Note: the PDK is modified. The flow below ran on ASAP7 with modified .lib files, in which the cells' delays, pin capacitances and power were randomly rescaled. The results are therefore not those of the original ASAP7. The other PDK files (.lef, .gds, wire RC) are unchanged.

`config.mk`:
```
export PLATFORM = asap7
export DESIGN_NAME = afifo_rd_packer
export DESIGN_NICKNAME = d
export VERILOG_FILES = /design/src/rtl/afifo_rd_packer.sv
export SDC_FILE = /design/constraint.sdc
export NUM_CORES = 1
export LEC_CHECK = 0
export BUFFER_PORTS_ARGS = -buffer_cell BUFx2_ASAP7_75t_R
export CAP_MARGIN = 0
export CORE_MARGIN = 0.75
export CORE_UTILIZATION = 34
export CORNER = TC
export CTS_CLUSTER_DIAMETER = 8
export DETAILED_ROUTE_END_ITERATION = 12
export MAX_ROUTING_LAYER = M5
export SETUP_SLACK_MARGIN = 5.0
export SLEW_MARGIN = 0
export SYNTH_ARGS = -nofsm -noshare
export SYNTH_HDL_FRONTEND = slang
export SYNTH_SLANG_ARGS = --single-unit
export TC_NLDM_LIB_FILES = /design/modified/asap7sc7p5t_AO_RVT_TT_nldm_211120.lib /design/modified/asap7sc7p5t_INVBUF_RVT_TT_nldm_220122.lib /design/modified/asap7sc7p5t_OA_RVT_TT_nldm_211120.lib /design/modified/asap7sc7p5t_SIMPLE_RVT_TT_nldm_211120.lib /design/modified/asap7sc7p5t_SEQ_RVT_TT_nldm_220123.lib
export TNS_END_PERCENT = 30
```
`constraint.sdc`:
```
# times in ps, capacitances in fF
create_clock -name rclk -period 270 [get_ports rclk]
set_input_delay 54 -clock rclk [delete_from_list [all_inputs] [get_ports rclk]]
set_output_delay 54 -clock rclk [all_outputs]
set_load 5 [all_outputs]
```
`src/rtl/afifo_rd_packer.sv`:
```
// Read-side packer for the 8-bit async FIFO: pops FWFT bytes on rclk and packs them little-endian
// into BYTES-wide words on a valid/ready master port. A flush emits a keep-masked partial word.
module afifo_rd_packer #(
  parameter int unsigned BYTES = 4,
  parameter int unsigned CW    = 16
) (
  input  logic               rclk,
  input  logic               rstn,
  input  logic               fifo_empty,
  input  logic [7:0]         fifo_data,
  output logic               fifo_rd_en,
  input  logic               flush,
  output logic [8*BYTES-1:0] m_data,
  output logic [BYTES-1:0]   m_keep,
  output logic               m_last,
  output logic               m_valid,
  input  logic               m_ready,
  output logic [CW-1:0]      word_cnt
);

  localparam int unsigned CntW = $clog2(BYTES + 1);

  typedef enum logic [0:0] {StCollect, StHold} state_e;

  state_e             state_q, state_d;
  logic [CntW-1:0]    cnt_q, cnt_d;
  logic [CntW-1:0]    fill;
  logic [8*BYTES-1:0] acc_q, acc_d;
  logic [BYTES-1:0]   keep_q, keep_d;
  logic               last_q, last_d;
  logic [CW-1:0]      wcnt_q, wcnt_d;
  logic               pop;
  logic               close;

  // rstn gates the pop so nothing leaves the FIFO while reset is held.
  assign fifo_rd_en = rstn && (state_q == StCollect) && !fifo_empty;
  assign pop        = fifo_rd_en;

  always_comb begin
    state_d = state_q;
    cnt_d   = cnt_q;
    acc_d   = acc_q;
    keep_d  = keep_q;
    last_d  = last_q;
    wcnt_d  = wcnt_q;
    fill    = cnt_q + CntW'(pop);
    close   = 1'b0;

    unique case (state_q)
      StCollect: begin
        for (int k = 0; k < int'(BYTES); k++) begin
          if (pop && (CntW'(k) == cnt_q)) begin
            acc_d[8*k +: 8] = fifo_data;
          end
        end
        // Flush closes the word only if it would carry at least one byte.
        close = (pop && (cnt_q == CntW'(BYTES - 1))) || (flush && (fill != '0));
        if (close) begin
          state_d = StHold;
          cnt_d   = '0;
          last_d  = flush;
          for (int k = 0; k < int'(BYTES); k++) begin
            keep_d[k] = (CntW'(k) < fill);
          end
        end else begin
          cnt_d = fill;
        end
      end
      StHold: begin
        if (m_ready) begin
          state_d = StCollect;
          acc_d   = '0;
          keep_d  = '0;
          last_d  = 1'b0;
          wcnt_d  = wcnt_q + CW'(1);
        end
      end
      default: state_d = StCollect;
    endcase
  end

  always_ff @(posedge rclk or negedge rstn) begin
    if (!rstn) begin
      state_q <= StCollect;
      cnt_q   <= '0;
      acc_q   <= '0;
      keep_q  <= '0;
      last_q  <= 1'b0;
      wcnt_q  <= '0;
    end else begin
      state_q <= state_d;
      cnt_q   <= cnt_d;
      acc_q   <= acc_d;
      keep_q  <= keep_d;
      last_q  <= last_d;
      wcnt_q  <= wcnt_d;
    end
  end

  // Unfilled lanes stay zero because the accumulator is cleared after every handshake.
  assign m_data   = acc_q;
  assign m_keep   = keep_q;
  assign m_last   = last_q;
  assign m_valid  = (state_q == StHold);
  assign word_cnt = wcnt_q;

endmodule
```
`asap7_excerpts/config.mk`:
```
# Excerpt of asap7/config.mk
# The design's config.mk overrides what is set with ?=.
export DONT_USE_CELLS          = *x1p*_ASAP7* *xp*_ASAP7*
export DONT_USE_CELLS          += SDF* ICG*
export IO_PLACER_H             ?= M4
export IO_PLACER_V             ?= M5
export PLACE_DENSITY ?= 0.60
export MIN_ROUTING_LAYER       ?= M2
export MIN_CLK_ROUTING_LAYER   ?= M4
export MAX_ROUTING_LAYER       ?= M7
```
`asap7_excerpts/tech.lef`:
```
# Excerpt of asap7/lef/asap7_tech_1x_201209.lef
LAYER M2
  TYPE ROUTING ;
  DIRECTION HORIZONTAL ;
  WIDTH 0.018 ;
  PITCH 0.045 0.036 ;
END M2
LAYER M3
  TYPE ROUTING ;
  DIRECTION VERTICAL ;
  PITCH 0.036 ;
  WIDTH 0.018 ;
END M3
LAYER M4
  TYPE ROUTING ;
  DIRECTION HORIZONTAL ;
  PITCH 0.048 ;
  WIDTH 0.024 ;
END M4
LAYER M5
  TYPE ROUTING ;
  DIRECTION VERTICAL ;
  PITCH 0.048 ;
  WIDTH 0.024 ;
END M5
LAYER M6
  TYPE ROUTING ;
  DIRECTION HORIZONTAL ;
  PITCH 0.064 ;
  WIDTH 0.032 ;
END M6
LAYER M7
  TYPE ROUTING ;
  DIRECTION VERTICAL ;
  PITCH 0.064 ;
  WIDTH 0.032 ;
  TYPE ROUTING ;
  DIRECTION VERTICAL ;
END M7
# Excerpt of asap7/lef/asap7sc7p5t_28_R_1x_220121a.lef
SITE asap7sc7p5t
  CLASS CORE ;
  SIZE 0.054 BY 0.270 ;
END asap7sc7p5t
```
`asap7_excerpts/setRC.tcl`:
```
# Excerpt of asap7/setRC.tcl
# Resistance in kohm and capacitance in fF, per um of wire. Final timing uses extracted values instead.
set_layer_rc -layer M2 -resistance 4.62311E-02 -capacitance 1.84542E-01
set_layer_rc -layer M3 -resistance 3.63251E-02 -capacitance 1.53955E-01
set_layer_rc -layer M4 -resistance 2.03083E-02 -capacitance 1.89434E-01
set_layer_rc -layer M5 -resistance 1.93005E-02 -capacitance 1.71593E-01
set_layer_rc -layer M6 -resistance 1.18619E-02 -capacitance 1.76146E-01
set_layer_rc -layer M7 -resistance 1.25311E-02 -capacitance 1.47030E-01
set_wire_rc -signal -resistance 3.23151E-02 -capacitance 1.73323E-01
set_wire_rc -clock -resistance 5.13971E-02 -capacitance 1.44549E-01
```
`asap7_excerpts/modified/cells.lib`:
```
/* modified .lib: these are not the original PDK's values */
/* An excerpt, not the whole library; the values are the modified ones that the flow read. It holds,
   for a selection of cell families, the type with the most total area after synthesis. It also
   covers part of the worst setup path after layout. Delay tables are given for some arcs of that
   path, cut to the rows and columns near its slews and loads. The other tables are samples, cut to
   their first index points. All files have the units and conditions of the first. Other cells,
   attributes and tables are omitted. */
/* /design/modified/asap7sc7p5t_AO_RVT_TT_nldm_211120.lib (modified) */
library (asap7sc7p5t_AO_RVT_TT_nldm_211120) {
  delay_model : table_lookup;
  capacitive_load_unit (1,ff);
  leakage_power_unit : "1pW";
  time_unit : "1ps";
  voltage_unit : "1V";
  nom_voltage : 0.7;
  lu_table_template (delay_template_7x7_x1) {
    variable_1 : input_net_transition;
    variable_2 : total_output_net_capacitance;
  }
  cell (AO32x1_ASAP7_75t_R) {
    area : 0.11664;
    leakage_power () {
      value : 305.696;
    }
    pin (Y) {
      direction : output;
      function : "(A1 * A2 * A3) + (B1 * B2)";
      timing () {
        related_pin : "A1";
        timing_sense : positive_unate;
        timing_type : combinational;
        cell_rise (delay_template_7x7_x1) {
          index_1 ("5, 10");
          index_2 ("0.72, 1.44");
          values ( \
            "25.2539, 29.4424", \
            "26.7298, 30.9795" \
          );
        }
      }
    }
    pin (A1) {
      direction : input;
      capacitance : 0.467231;
    }
    pin (A2) {
      direction : input;
      capacitance : 0.387691;
    }
    pin (A3) {
      direction : input;
      capacitance : 0.432754;
    }
    pin (B1) {
      direction : input;
      capacitance : 0.412037;
    }
    pin (B2) {
      direction : input;
      capacitance : 0.373054;
    }
  }
}
/* /design/modified/asap7sc7p5t_INVBUF_RVT_TT_nldm_220122.lib (modified) */
library (asap7sc7p5t_INVBUF_RVT_TT_nldm_211120) {
  lu_table_template (delay_template_7x7_x1) {
    variable_1 : input_net_transition;
    variable_2 : total_output_net_capacitance;
  }
  power_lut_template (power_template_7x7_x1) {
    variable_1 : input_transition_time;
    variable_2 : total_output_net_capacitance;
  }
  cell (BUFx2_ASAP7_75t_R) {
    area : 0.0729;
    leakage_power () {
      value : 272.852;
    }
    pin (Y) {
      direction : output;
      function : "A";
      timing () {
        related_pin : "A";
        timing_sense : positive_unate;
        timing_type : combinational;
        cell_rise (delay_template_7x7_x1) {
          index_1 ("10, 20, 40");
          index_2 ("2.88, 5.76");
          values ( \
            "21.5566, 27.5295", \
            "24.7495, 30.589", \
            "30.1088, 36.0092" \
          );
        }
      }
    }
    pin (A) {
      direction : input;
      capacitance : 0.550307;
    }
  }
  cell (BUFx3_ASAP7_75t_R) {
    area : 0.08748;
    pin (Y) {
      direction : output;
      function : "A";
      timing () {
        related_pin : "A";
        timing_sense : positive_unate;
        timing_type : combinational;
        cell_rise (delay_template_7x7_x1) {
          index_1 ("20, 40");
          index_2 ("2.88, 5.76");
          values ( \
            "22.0875, 26.1522", \
            "27.2269, 31.3596" \
          );
        }
      }
    }
    pin (A) {
      direction : input;
      capacitance : 0.648478;
    }
  }
  cell (INVx1_ASAP7_75t_R) {
    area : 0.04374;
    leakage_power () {
      value : 90.0395;
    }
    pin (Y) {
      direction : output;
      function : "!A";
      timing () {
        related_pin : "A";
        timing_sense : negative_unate;
        timing_type : combinational;
        cell_rise (delay_template_7x7_x1) {
          index_1 ("5, 10, 20");
          index_2 ("0.72, 1.44");
          values ( \
            "6.42365, 9.15236", \
            "8.0904, 10.8028", \
            "10.7817, 14.1998" \
          );
        }
      }
      internal_power () {
        related_pin : "A";
        rise_power (power_template_7x7_x1) {
          index_1 ("5, 10");
          index_2 ("0.72, 1.44, 2.88");
          values ( \
            "0.0680826, 0.0698639, 0.0710674", \
            "0.0650927, 0.0667733, 0.0672879" \
          );
        }
      }
    }
    pin (A) {
      direction : input;
      capacitance : 0.843102;
    }
  }
}
/* /design/modified/asap7sc7p5t_OA_RVT_TT_nldm_211120.lib (modified) */
library (asap7sc7p5t_OA_RVT_TT_nldm_211120) {
  lu_table_template (delay_template_7x7_x1) {
    variable_1 : input_net_transition;
    variable_2 : total_output_net_capacitance;
  }
  cell (OA21x2_ASAP7_75t_R) {
    area : 0.10206;
    leakage_power () {
      value : 305.854;
    }
    pin (Y) {
      direction : output;
      function : "(A1 * B) + (A2 * B)";
      timing () {
        related_pin : "A1";
        timing_sense : positive_unate;
        timing_type : combinational;
        cell_rise (delay_template_7x7_x1) {
          index_1 ("5, 10");
          index_2 ("1.44, 2.88");
          values ( \
            "21.4556, 25.207", \
            "23.0026, 26.7514" \
          );
        }
      }
    }
    pin (A1) {
      direction : input;
      capacitance : 0.748823;
    }
    pin (A2) {
      direction : input;
      capacitance : 0.789603;
    }
    pin (B) {
      direction : input;
      capacitance : 0.773083;
    }
  }
}
/* /design/modified/asap7sc7p5t_SIMPLE_RVT_TT_nldm_211120.lib (modified) */
library (asap7sc7p5t_SIMPLE_RVT_TT_nldm_211120) {
  lu_table_template (delay_template_7x7_x1) {
    variable_1 : input_net_transition;
    variable_2 : total_output_net_capacitance;
  }
  power_lut_template (power_template_7x7_x1) {
    variable_1 : input_transition_time;
    variable_2 : total_output_net_capacitance;
  }
  cell (AND2x2_ASAP7_75t_R) {
    area : 0.08748;
    leakage_power () {
      value : 392.439;
    }
    pin (Y) {
      direction : output;
      function : "(A * B)";
    }
    pin (A) {
      direction : input;
      capacitance : 0.44466;
    }
    pin (B) {
      direction : input;
      capacitance : 0.484216;
    }
  }
  cell (AND3x1_ASAP7_75t_R) {
    area : 0.08748;
    pin (Y) {
      direction : output;
      function : "(A * B * C)";
      timing () {
        related_pin : "A";
        timing_sense : positive_unate;
        timing_type : combinational;
        cell_rise (delay_template_7x7_x1) {
          index_1 ("20, 40");
          index_2 ("1.44, 2.88, 5.76");
          values ( \
            "35.1459, 42.7656, 56.7093", \
            "41.0278, 48.7439, 62.7124" \
          );
        }
      }
    }
    pin (A) {
      direction : input;
      capacitance : 0.542575;
    }
    pin (B) {
      direction : input;
      capacitance : 0.508774;
    }
    pin (C) {
      direction : input;
      capacitance : 0.508107;
    }
  }
  cell (NAND2x1_ASAP7_75t_R) {
    area : 0.08748;
    leakage_power () {
      value : 200.718;
    }
    pin (Y) {
      direction : output;
      function : "(!A) + (!B)";
      timing () {
        related_pin : "A";
        timing_sense : negative_unate;
        timing_type : combinational;
        cell_rise (delay_template_7x7_x1) {
          index_1 ("5, 10, 20");
          index_2 ("0.72, 1.44");
          values ( \
            "7.1602, 9.2055", \
            "8.34382, 10.4563", \
            "10.868, 12.9406" \
          );
        }
      }
    }
    pin (A) {
      direction : input;
      capacitance : 1.35655;
    }
    pin (B) {
      direction : input;
      capacitance : 1.35675;
    }
  }
  cell (NOR3x1_ASAP7_75t_R) {
    area : 0.16038;
    leakage_power () {
      value : 118.981;
    }
    pin (Y) {
      direction : output;
      function : "(!A * !B * !C)";
      timing () {
        related_pin : "A";
        timing_sense : negative_unate;
        timing_type : combinational;
        cell_rise (delay_template_7x7_x1) {
          index_1 ("5, 10, 20");
          index_2 ("0.72, 1.44, 2.88");
          values ( \
            "8.24701, 10.936, 16.1592", \
            "9.45909, 12.2226, 17.4071", \
            "11.6162, 14.7943, 20.0009" \
          );
        }
      }
    }
    pin (A) {
      direction : input;
      capacitance : 1.28952;
    }
    pin (B) {
      direction : input;
      capacitance : 1.25265;
    }
    pin (C) {
      direction : input;
      capacitance : 1.2105;
    }
  }
  cell (OR2x2_ASAP7_75t_R) {
    area : 0.08748;
    leakage_power () {
      value : 196.744;
    }
    pin (Y) {
      direction : output;
      function : "(A) + (B)";
      timing () {
        related_pin : "A";
        timing_sense : positive_unate;
        timing_type : combinational;
        cell_rise (delay_template_7x7_x1) {
          index_1 ("5, 10");
          index_2 ("1.44, 2.88");
          values ( \
            "14.7652, 17.4575", \
            "16.173, 18.8781" \
          );
        }
      }
    }
    pin (A) {
      direction : input;
      capacitance : 0.567523;
    }
    pin (B) {
      direction : input;
      capacitance : 0.583256;
    }
  }
  cell (TIEHIx1_ASAP7_75t_R) {
    area : 0.04374;
    leakage_power () {
      value : 1.66598;
    }
    pin (H) {
      direction : output;
      function : "1";
    }
  }
  cell (XNOR2x2_ASAP7_75t_R) {
    area : 0.16038;
    leakage_power () {
      value : 574.785;
    }
    pin (Y) {
      direction : output;
      function : "(A * B) + (!A * !B)";
      timing () {
        related_pin : "A";
        timing_sense : positive_unate;
        timing_type : combinational;
        when : "B";
        cell_rise (delay_template_7x7_x1) {
          index_1 ("5, 10, 20");
          index_2 ("1.44, 2.88, 5.76");
          values ( \
            "16.7581, 19.5862, 24.4431", \
            "17.6417, 20.4695, 25.3273", \
            "19.3621, 22.1805, 27.0203" \
          );
        }
      }
      internal_power () {
        related_pin : "B";
        when : "!A";
        rise_power (power_template_7x7_x1) {
          index_1 ("5, 10, 20");
          index_2 ("1.44, 2.88");
          values ( \
            "0.450516, 0.457727", \
            "0.446873, 0.453785", \
            "0.44151, 0.448422" \
          );
        }
      }
    }
    pin (A) {
      direction : input;
      capacitance : 1.27418;
    }
    pin (B) {
      direction : input;
      capacitance : 1.23186;
    }
  }
}
/* /design/modified/asap7sc7p5t_SEQ_RVT_TT_nldm_220123.lib (modified) */
library (asap7sc7p5t_SEQ_RVT_TT_nldm_220123) {
  lu_table_template (delay_template_7x7) {
    variable_1 : input_net_transition;
    variable_2 : total_output_net_capacitance;
  }
  power_lut_template (passive_power_template_7x1) {
    variable_1 : input_transition_time;
  }
  cell (DFFASRHQNx1_ASAP7_75t_R) {
    area : 0.37908;
    leakage_power () {
      value : 493.429;
    }
    pin (QN) {
      direction : output;
      function : "IQN";
      timing () {
        related_pin : "CLK";
        timing_sense : non_unate;
        timing_type : rising_edge;
        cell_rise (delay_template_7x7) {
          index_1 ("5, 10, 20");
          index_2 ("0.72, 1.44, 2.88, 5.76");
          values ( \
            "38.4645, 42.3544, 48.7512, 59.3315", \
            "39.758, 43.6467, 50.0478, 60.6288", \
            "42.2746, 46.1762, 52.5704, 63.1478" \
          );
        }
      }
    }
    pin (CLK) {
      direction : input;
      capacitance : 0.430496;
      internal_power () {
        when : "(!D * !RESETN * !SETN * !QN)";
        rise_power (passive_power_template_7x1) {
          index_1 ("5, 10, 20");
          values ( \
            "0.216281, 0.213927, 0.209975" \
          );
        }
      }
    }
    pin (D) {
      direction : input;
      capacitance : 0.522361;
    }
    pin (RESETN) {
      direction : input;
      capacitance : 0.688005;
    }
    pin (SETN) {
      direction : input;
      capacitance : 1.00389;
    }
    ff (IQN,IQNN) {
      clear : "!SETN";
      clocked_on : "CLK";
      next_state : "!D";
      preset : "!RESETN";
    }
  }
}
```
The following results are with the modified .lib, not the original.
After elaboration in Yosys (flattened, before gate mapping) --
Cells that the tools add are included.
Storage, ports and cells: memory bits (writable) 0, latch bits 0, bits in read-only memories 0, memories 0, input bits 13, word-level logic and storage cells 60, flip-flop bits (word level) 57, output and inout port bits 55
Cells by class: reductions and logical operators 18, shift-type cells 0, add/subtract/negate cells 2, div/mod/pow operators 0, multiplexer cells 16, eq/ne operators 10, $lt $le $gt $ge 4, bitwise gates (word level) 1, $mul 0
Operators with widths (count):
- one-hot mux 32 bit (2 select lines) | 1
- two-way mux 32 bit | 1
- two-way mux 8 bit | 4
- adder 16 x 1 -> 16 bit (second input constant) | 1
- AND reduction 2 bit | 6
- != test 2 x 1 -> 1 bit (second input constant) | 5
- logical AND 1 bit | 8
- two-way mux 4 bit | 2
- one-hot mux 4 bit (2 select lines) | 1
- equality test 2 x 3 -> 1 bit (first input constant) | 2
- < comparator 1 x 3 -> 1 bit (first input constant) | 2
- < comparator 2 x 3 -> 1 bit (first input constant) | 2
- two-way mux 1 bit | 4
- one-hot mux 1 bit (2 select lines) | 2
- adder 3 x 1 -> 3 bit | 1
- equality test 1 x 3 -> 1 bit (first input constant) | 1
- equality test 3 x 2 -> 1 bit (second input constant) | 1
- zero test 3 bit | 1
- two-way mux 3 bit | 1
- nonzero test 3 bit | 1
- != test 2 bit (second input constant) | 1
- zero test 1 bit | 1
- logical OR 1 bit | 1
- NOT 1 bit | 1

Logic depth before layout (Yosys ltp) --
depth in word-level cells 9, mapped depth 8, mapped depth without buffers 5

Least setup slack after synthesis --
OpenSTA, ideal clock, no wires.
kind input -> register, start input port fifo_empty, end register acc_q[4], in the netlist m_data[4], library setup time 14.2 ps, required time 255.8 ps, stages 7, arrival time 231.7 ps, buffers on the path 2, path slack 24.1 ps, cell sequence INVx1 > AND3x1 > BUFx6f > AND4x1 > BUFx3 > AND3x1 > AO21x2
On the way: word-level cells in the longest chain between the ends 5
Ends and longest elaborated chain:
- start: declaration | line 9 | input logic fifo_empty,
- zero test 1 bit | line 36 | assign fifo_rd_en = rstn && (state_q == StCollect) && !fifo_empty;
- logical AND 1 bit | line 36
- net fifo_rd_en | line 11 | output logic fifo_rd_en,
- logical AND 1 bit | line 52 | if (pop && (CntW'(k) == cnt_q)) begin
- != test 2 x 1 -> 1 bit (no source line)
- AND reduction 2 bit (no source line)
- end signal: assignment | line 86 | acc_q <= '0;
- end signal: assignment | line 93 | acc_q <= acc_d;
- end: declaration | line 28 | logic [8*BYTES-1:0] acc_q, acc_d;
The timed path passes the listed nets, and every way through them passes these cells. A chain may end at the register's enable or synchronous reset.

Final worst setup path --
start register state_q, in the netlist m_valid, end output port fifo_rd_en
On the way: word-level cells in the longest chain between the ends 3
Ends and longest elaborated chain:
- start: declaration | line 25 | state_e state_q, state_d;
- start signal: assignment | line 84 | state_q <= StCollect;
- start signal: assignment | line 91 | state_q <= state_d;
- NOT 1 bit
- logical AND 1 bit (2 in a row) | line 36
- end: declaration | line 11
No other way between the ends.

Cells and area after synthesis, for the excerpt's cell types --
Cells by type:
- DFFASRHQNx1 | count 57, total area 21.608 µm²
- INVx1 | count 60, total area 2.624 µm²
- XNOR2x2 | count 14, total area 2.245 µm²
- AO32x1 | count 17, total area 1.983 µm²
- AND2x2 | count 21, total area 1.837 µm²
- BUFx2 | count 17, total area 1.239 µm²
- NAND2x1 | count 12, total area 1.050 µm²
- AND3x1 | count 11, total area 0.962 µm²
- OR2x2 | count 11, total area 0.962 µm²
- OA21x2 | count 5, total area 0.510 µm²
- BUFx3 | count 3, total area 0.262 µm²
- NOR3x1 | count 1, total area 0.160 µm²
- TIEHIx1 | count 1, total area 0.044 µm²
- other types (21) | count 75, total area 8.471 µm²
- total | count 305, total area 43.959 µm²

Slew, load and delay along the final worst setup path --
With extracted wires. A load is pins plus wire; the timer also models wire resistance, so a delay can differ from the table's value at that load.
Launch: kind register -> output, launch clock arrival 57.9 ps
Arcs:
- DFFASRHQNx1 | pins CLK to QN, edges rise to rise, wire delay to the input 0.0 ps, input transition 18.1 ps, load 2.38 fF, arc delay 49.8 ps, output arrival 107.7 ps
- AND3x1 | pins A to Y, edges rise to rise, wire delay to the input 0.2 ps, input transition 26.5 ps, load 1.75 fF, arc delay 38.5 ps, output arrival 146.4 ps
- BUFx3 | pins A to Y, edges rise to rise, wire delay to the input 0.3 ps, input transition 26.0 ps, load 4.24 fF, arc delay 25.4 ps, output arrival 172.1 ps
- BUFx2 | pins A to Y, edges rise to rise, wire delay to the input 0.5 ps, input transition 16.8 ps, load 5.18 fF, arc delay 28.2 ps, output arrival 200.8 ps
At the end point: arrival time 201.3 ps, required time 216.0 ps, path slack 14.7 ps

The following results are with the modified .lib, not the original.
==> out/qor.csv <==
metric,value,unit
finalHoldViolations,0,
status,finished clean,
cts_tree,built,
fin_crit,255.3,ps
worstSetupPathType,reg -> out,
min_to,m_data[30]$_DFFE_PN0P_,
skew,3.660,ps
layout-drive-gt1-share,0.3922,
end_kind,output port,
io_pins,68,
netlist_top_cells_area,"DFFASRHQNx1 (49%), INVx1 (6.0%), XNOR2x2 (5.1%)",
cellPowerDensity,16980,nW/um^2
m4RoutedLength,93,um
seq_area_frac_synth,0.4915,
synth_top_area_share,0.4915,
yosysTopAreaCell,DFFASRHQNx1,
synth-simple-area-share,0.1798,
core_area,125.5,um^2
vias_per_cell,6.077,
synth_xor_area_frac,0.05108,
track_usage,0.09134,
finalNetCount,446,
routed_wirelength,911,um
report.final.slew_viol_count,0,
relSlewSlack,0.6913,
min_path_type,in -> reg,
reg2reg_depth,7,
cp.arrival,201,ps
firstDrtPassIters,4,
place_congestion,0.5906,
root_buffer,BUFx4,
synth_adder_area_share,0,
dr_wl_m3,417,um
dp_hpwl,677,um
cts-resized-gates,0,
synth_comb_area_leader,simple AND/OR/NAND/NOR gates,
chipWidth,12.87,um
worstPathRequired,216,ps
maxCapViolCount,0,
antenna_left,0,
clk_pin_slew,18,ps
insertion_delay,59,ps
power.total,0.9280,mW
peakVddDrop,0.002861,V
syn_area_per_cell,0.1441,um^2
initial_utilization,0.3502,
reg2reg_setup_slack,17,ps
drt_iter0_drc,95,
p_leak,79.74,nW
synth_area,43.96,um^2
grt_setup_unrepaired,no,
drcViolationCount,0,
wl_per_cell,1.759,um
rr_startpoint,m_valid$_DFF_PN0_,
die-area,165.6,um^2
fin_crit_sh,0.9456,
hp-start,fifo_data[6],
r2r-end,m_keep[2]$_DFFE_PN0P_,
die_y,12.87,um
num_antenna_cells,0,
grt_pass1_wl,1436,um
clockBufferDepth,2,
grt_max_degree,33,
synthToLayoutAreaGrowth,24.31,%
wl_m2,359,um
hold_buffers,0,
synth_seq_cells,57,
max_freq,3.917,GHz
yosysWarningCount,1,
finalSetupViolCount,0,
cts_setup_buffers,2,
hold_depth,2,
htreeDepth,3,
timing.setup.tns,0,ps
placementRows,41,
start_kind,flip-flop,
synthCells,305,
grt_pass1_vias,2989,
critPathMaxFanout,4,
cts_buffers,9,
worst_slew_pin_slew,98.80,ps
vias,3148,
synth_compound_area_frac,0.1599,
globalRouteOverflowTotal,0,
io_buffer_count,67,
numClockSinks,57,
synth_cell_type_count,34,
==> how the worst max path moves through the flow <==
stage	start	end	slack, ps	depth (start not counted)
finish	m_valid$_DFF_PN0_	fifo_rd_en	15	3
global route	m_valid$_DFF_PN0_	fifo_rd_en	7	3
CTS	m_valid$_DFF_PN0_	fifo_rd_en	13	3
detailed placement	rstn	m_data[24]$_DFFE_PN0P_	4	7
global placement	rstn	m_data[27]$_DFFE_PN0P_	9	7
floorplan	fifo_empty	m_data[4]$_DFFE_PN0P_	24	7
==> cell type report <==
type | instances | area, um^2
flip-flops and latches | 57 | 21.61
inverters | 61 | 2.697
clock buffers | 12 | 1.473
repair buffers | 87 | 6.692
clock inverters | 2 | 0.1166
tie cells | 57 | 2.493
well taps | 82 | 2.391
multi-input cells | 160 | 17.18
fillers | 666 | 70.89
==> layer usage <==
| metal | global-route usage | part of all wire |
|---|---|---|
| M3 | 0.1310 | 0.46 |
| M4 | 0.02454 | 0.10 |
| M6 | - | 0 |
| M7 | - | 0 |
| M5 | 0.02949 | 0.044 |
| M2 | 0.1607 | 0.39 |
==> power breakdown <==
group / switching (mW) / internal (mW)
Combinational: 0.282 / 0.167
Clock: 0.0852 / 0.0788
Sequential: 0.0602 / 0.255
==> cell usage after synthesis <==
cell type,count
AOI211x1,1
OA21x2,5
OA221x2,1
NOR2x2,1
AND2x2,21
AO32x1,17
BUFx4f,2
INVx3,1
NAND3x1,1
BUFx6f,3
NAND2x1,12
AO22x2,7
TIEHIx1,1
INVx1,60
AND5x1,2
BUFx3,3
AND4x1,4
BUFx12f,1
AND3x4,1
AO21x2,7
OR5x1,3
OR2x2,11
NOR3x1,1
OAI21x1,4
OR3x1,9
AOI21x1,3
DFFASRHQNx1,57
AND2x4,1
AND3x1,11
XNOR2x2,14
BUFx2,17
OR4x1,4
NOR2x1,1
AO21x1,18
==> registers in the layout, indices dropped and copies added (netlist names) <==
signal / count
m_valid: 1
word_cnt: 16
m_last: 1
cnt_q: 3
m_keep: 4
m_data: 32
==> worst max-delay path, stage by stage (launching register included) <==
cell and delay (ps):
DFFASRHQNx1 50, AND3x1 39, BUFx3 25, BUFx2 28
==> cells by family (layout without fill, tap and decap cells) <==
| kind of cell | after synthesis | in the layout |
|---|---|---|
| xor gates and xnor gates | 14 | 14 |
| and+or+nand+nor | 83 | 83 |
| AOI/OAI and AO/OA | 63 | 63 |
| other | 1 | 57 |
| DFF | 57 | 57 |
| buffers and inverters | 87 | 162 |
==> cell usage in the layout, fill, tap and decap left out, types with 4 or more instances in the layout <==
cell type,instances
AND3x1,11
TIEHIx1,57
AO21x1,18
BUFx2,67
NAND2x1,12
OR3x1,9
AO21x2,7
AO22x2,7
INVx1,60
OR4x1,4
AND2x2,21
BUFx4,9
OR2x2,11
XNOR2x2,14
AO32x1,17
AND4x1,4
DFFASRHQNx1,57
OAI21x1,4
BUFx3,19
OA21x2,5
==> through the flow <==
step	cell area [um^2]	std cells	utilization	setup WS (ps)	hold WS (ps)
floorplan	46.41	361	-	24.11	38.13
global placement	52.88	502	0.4213	9.043	60.33
detailed placement	52.88	502	0.4213	3.705	59.79
CTS	54.65	518	0.4353	13.20	22.27
global route	54.65	518	0.4353	6.560	20.99
finish	54.65	518	0.4353	14.68	23.74
No activity file was read; power rests on OpenSTA's default activity.
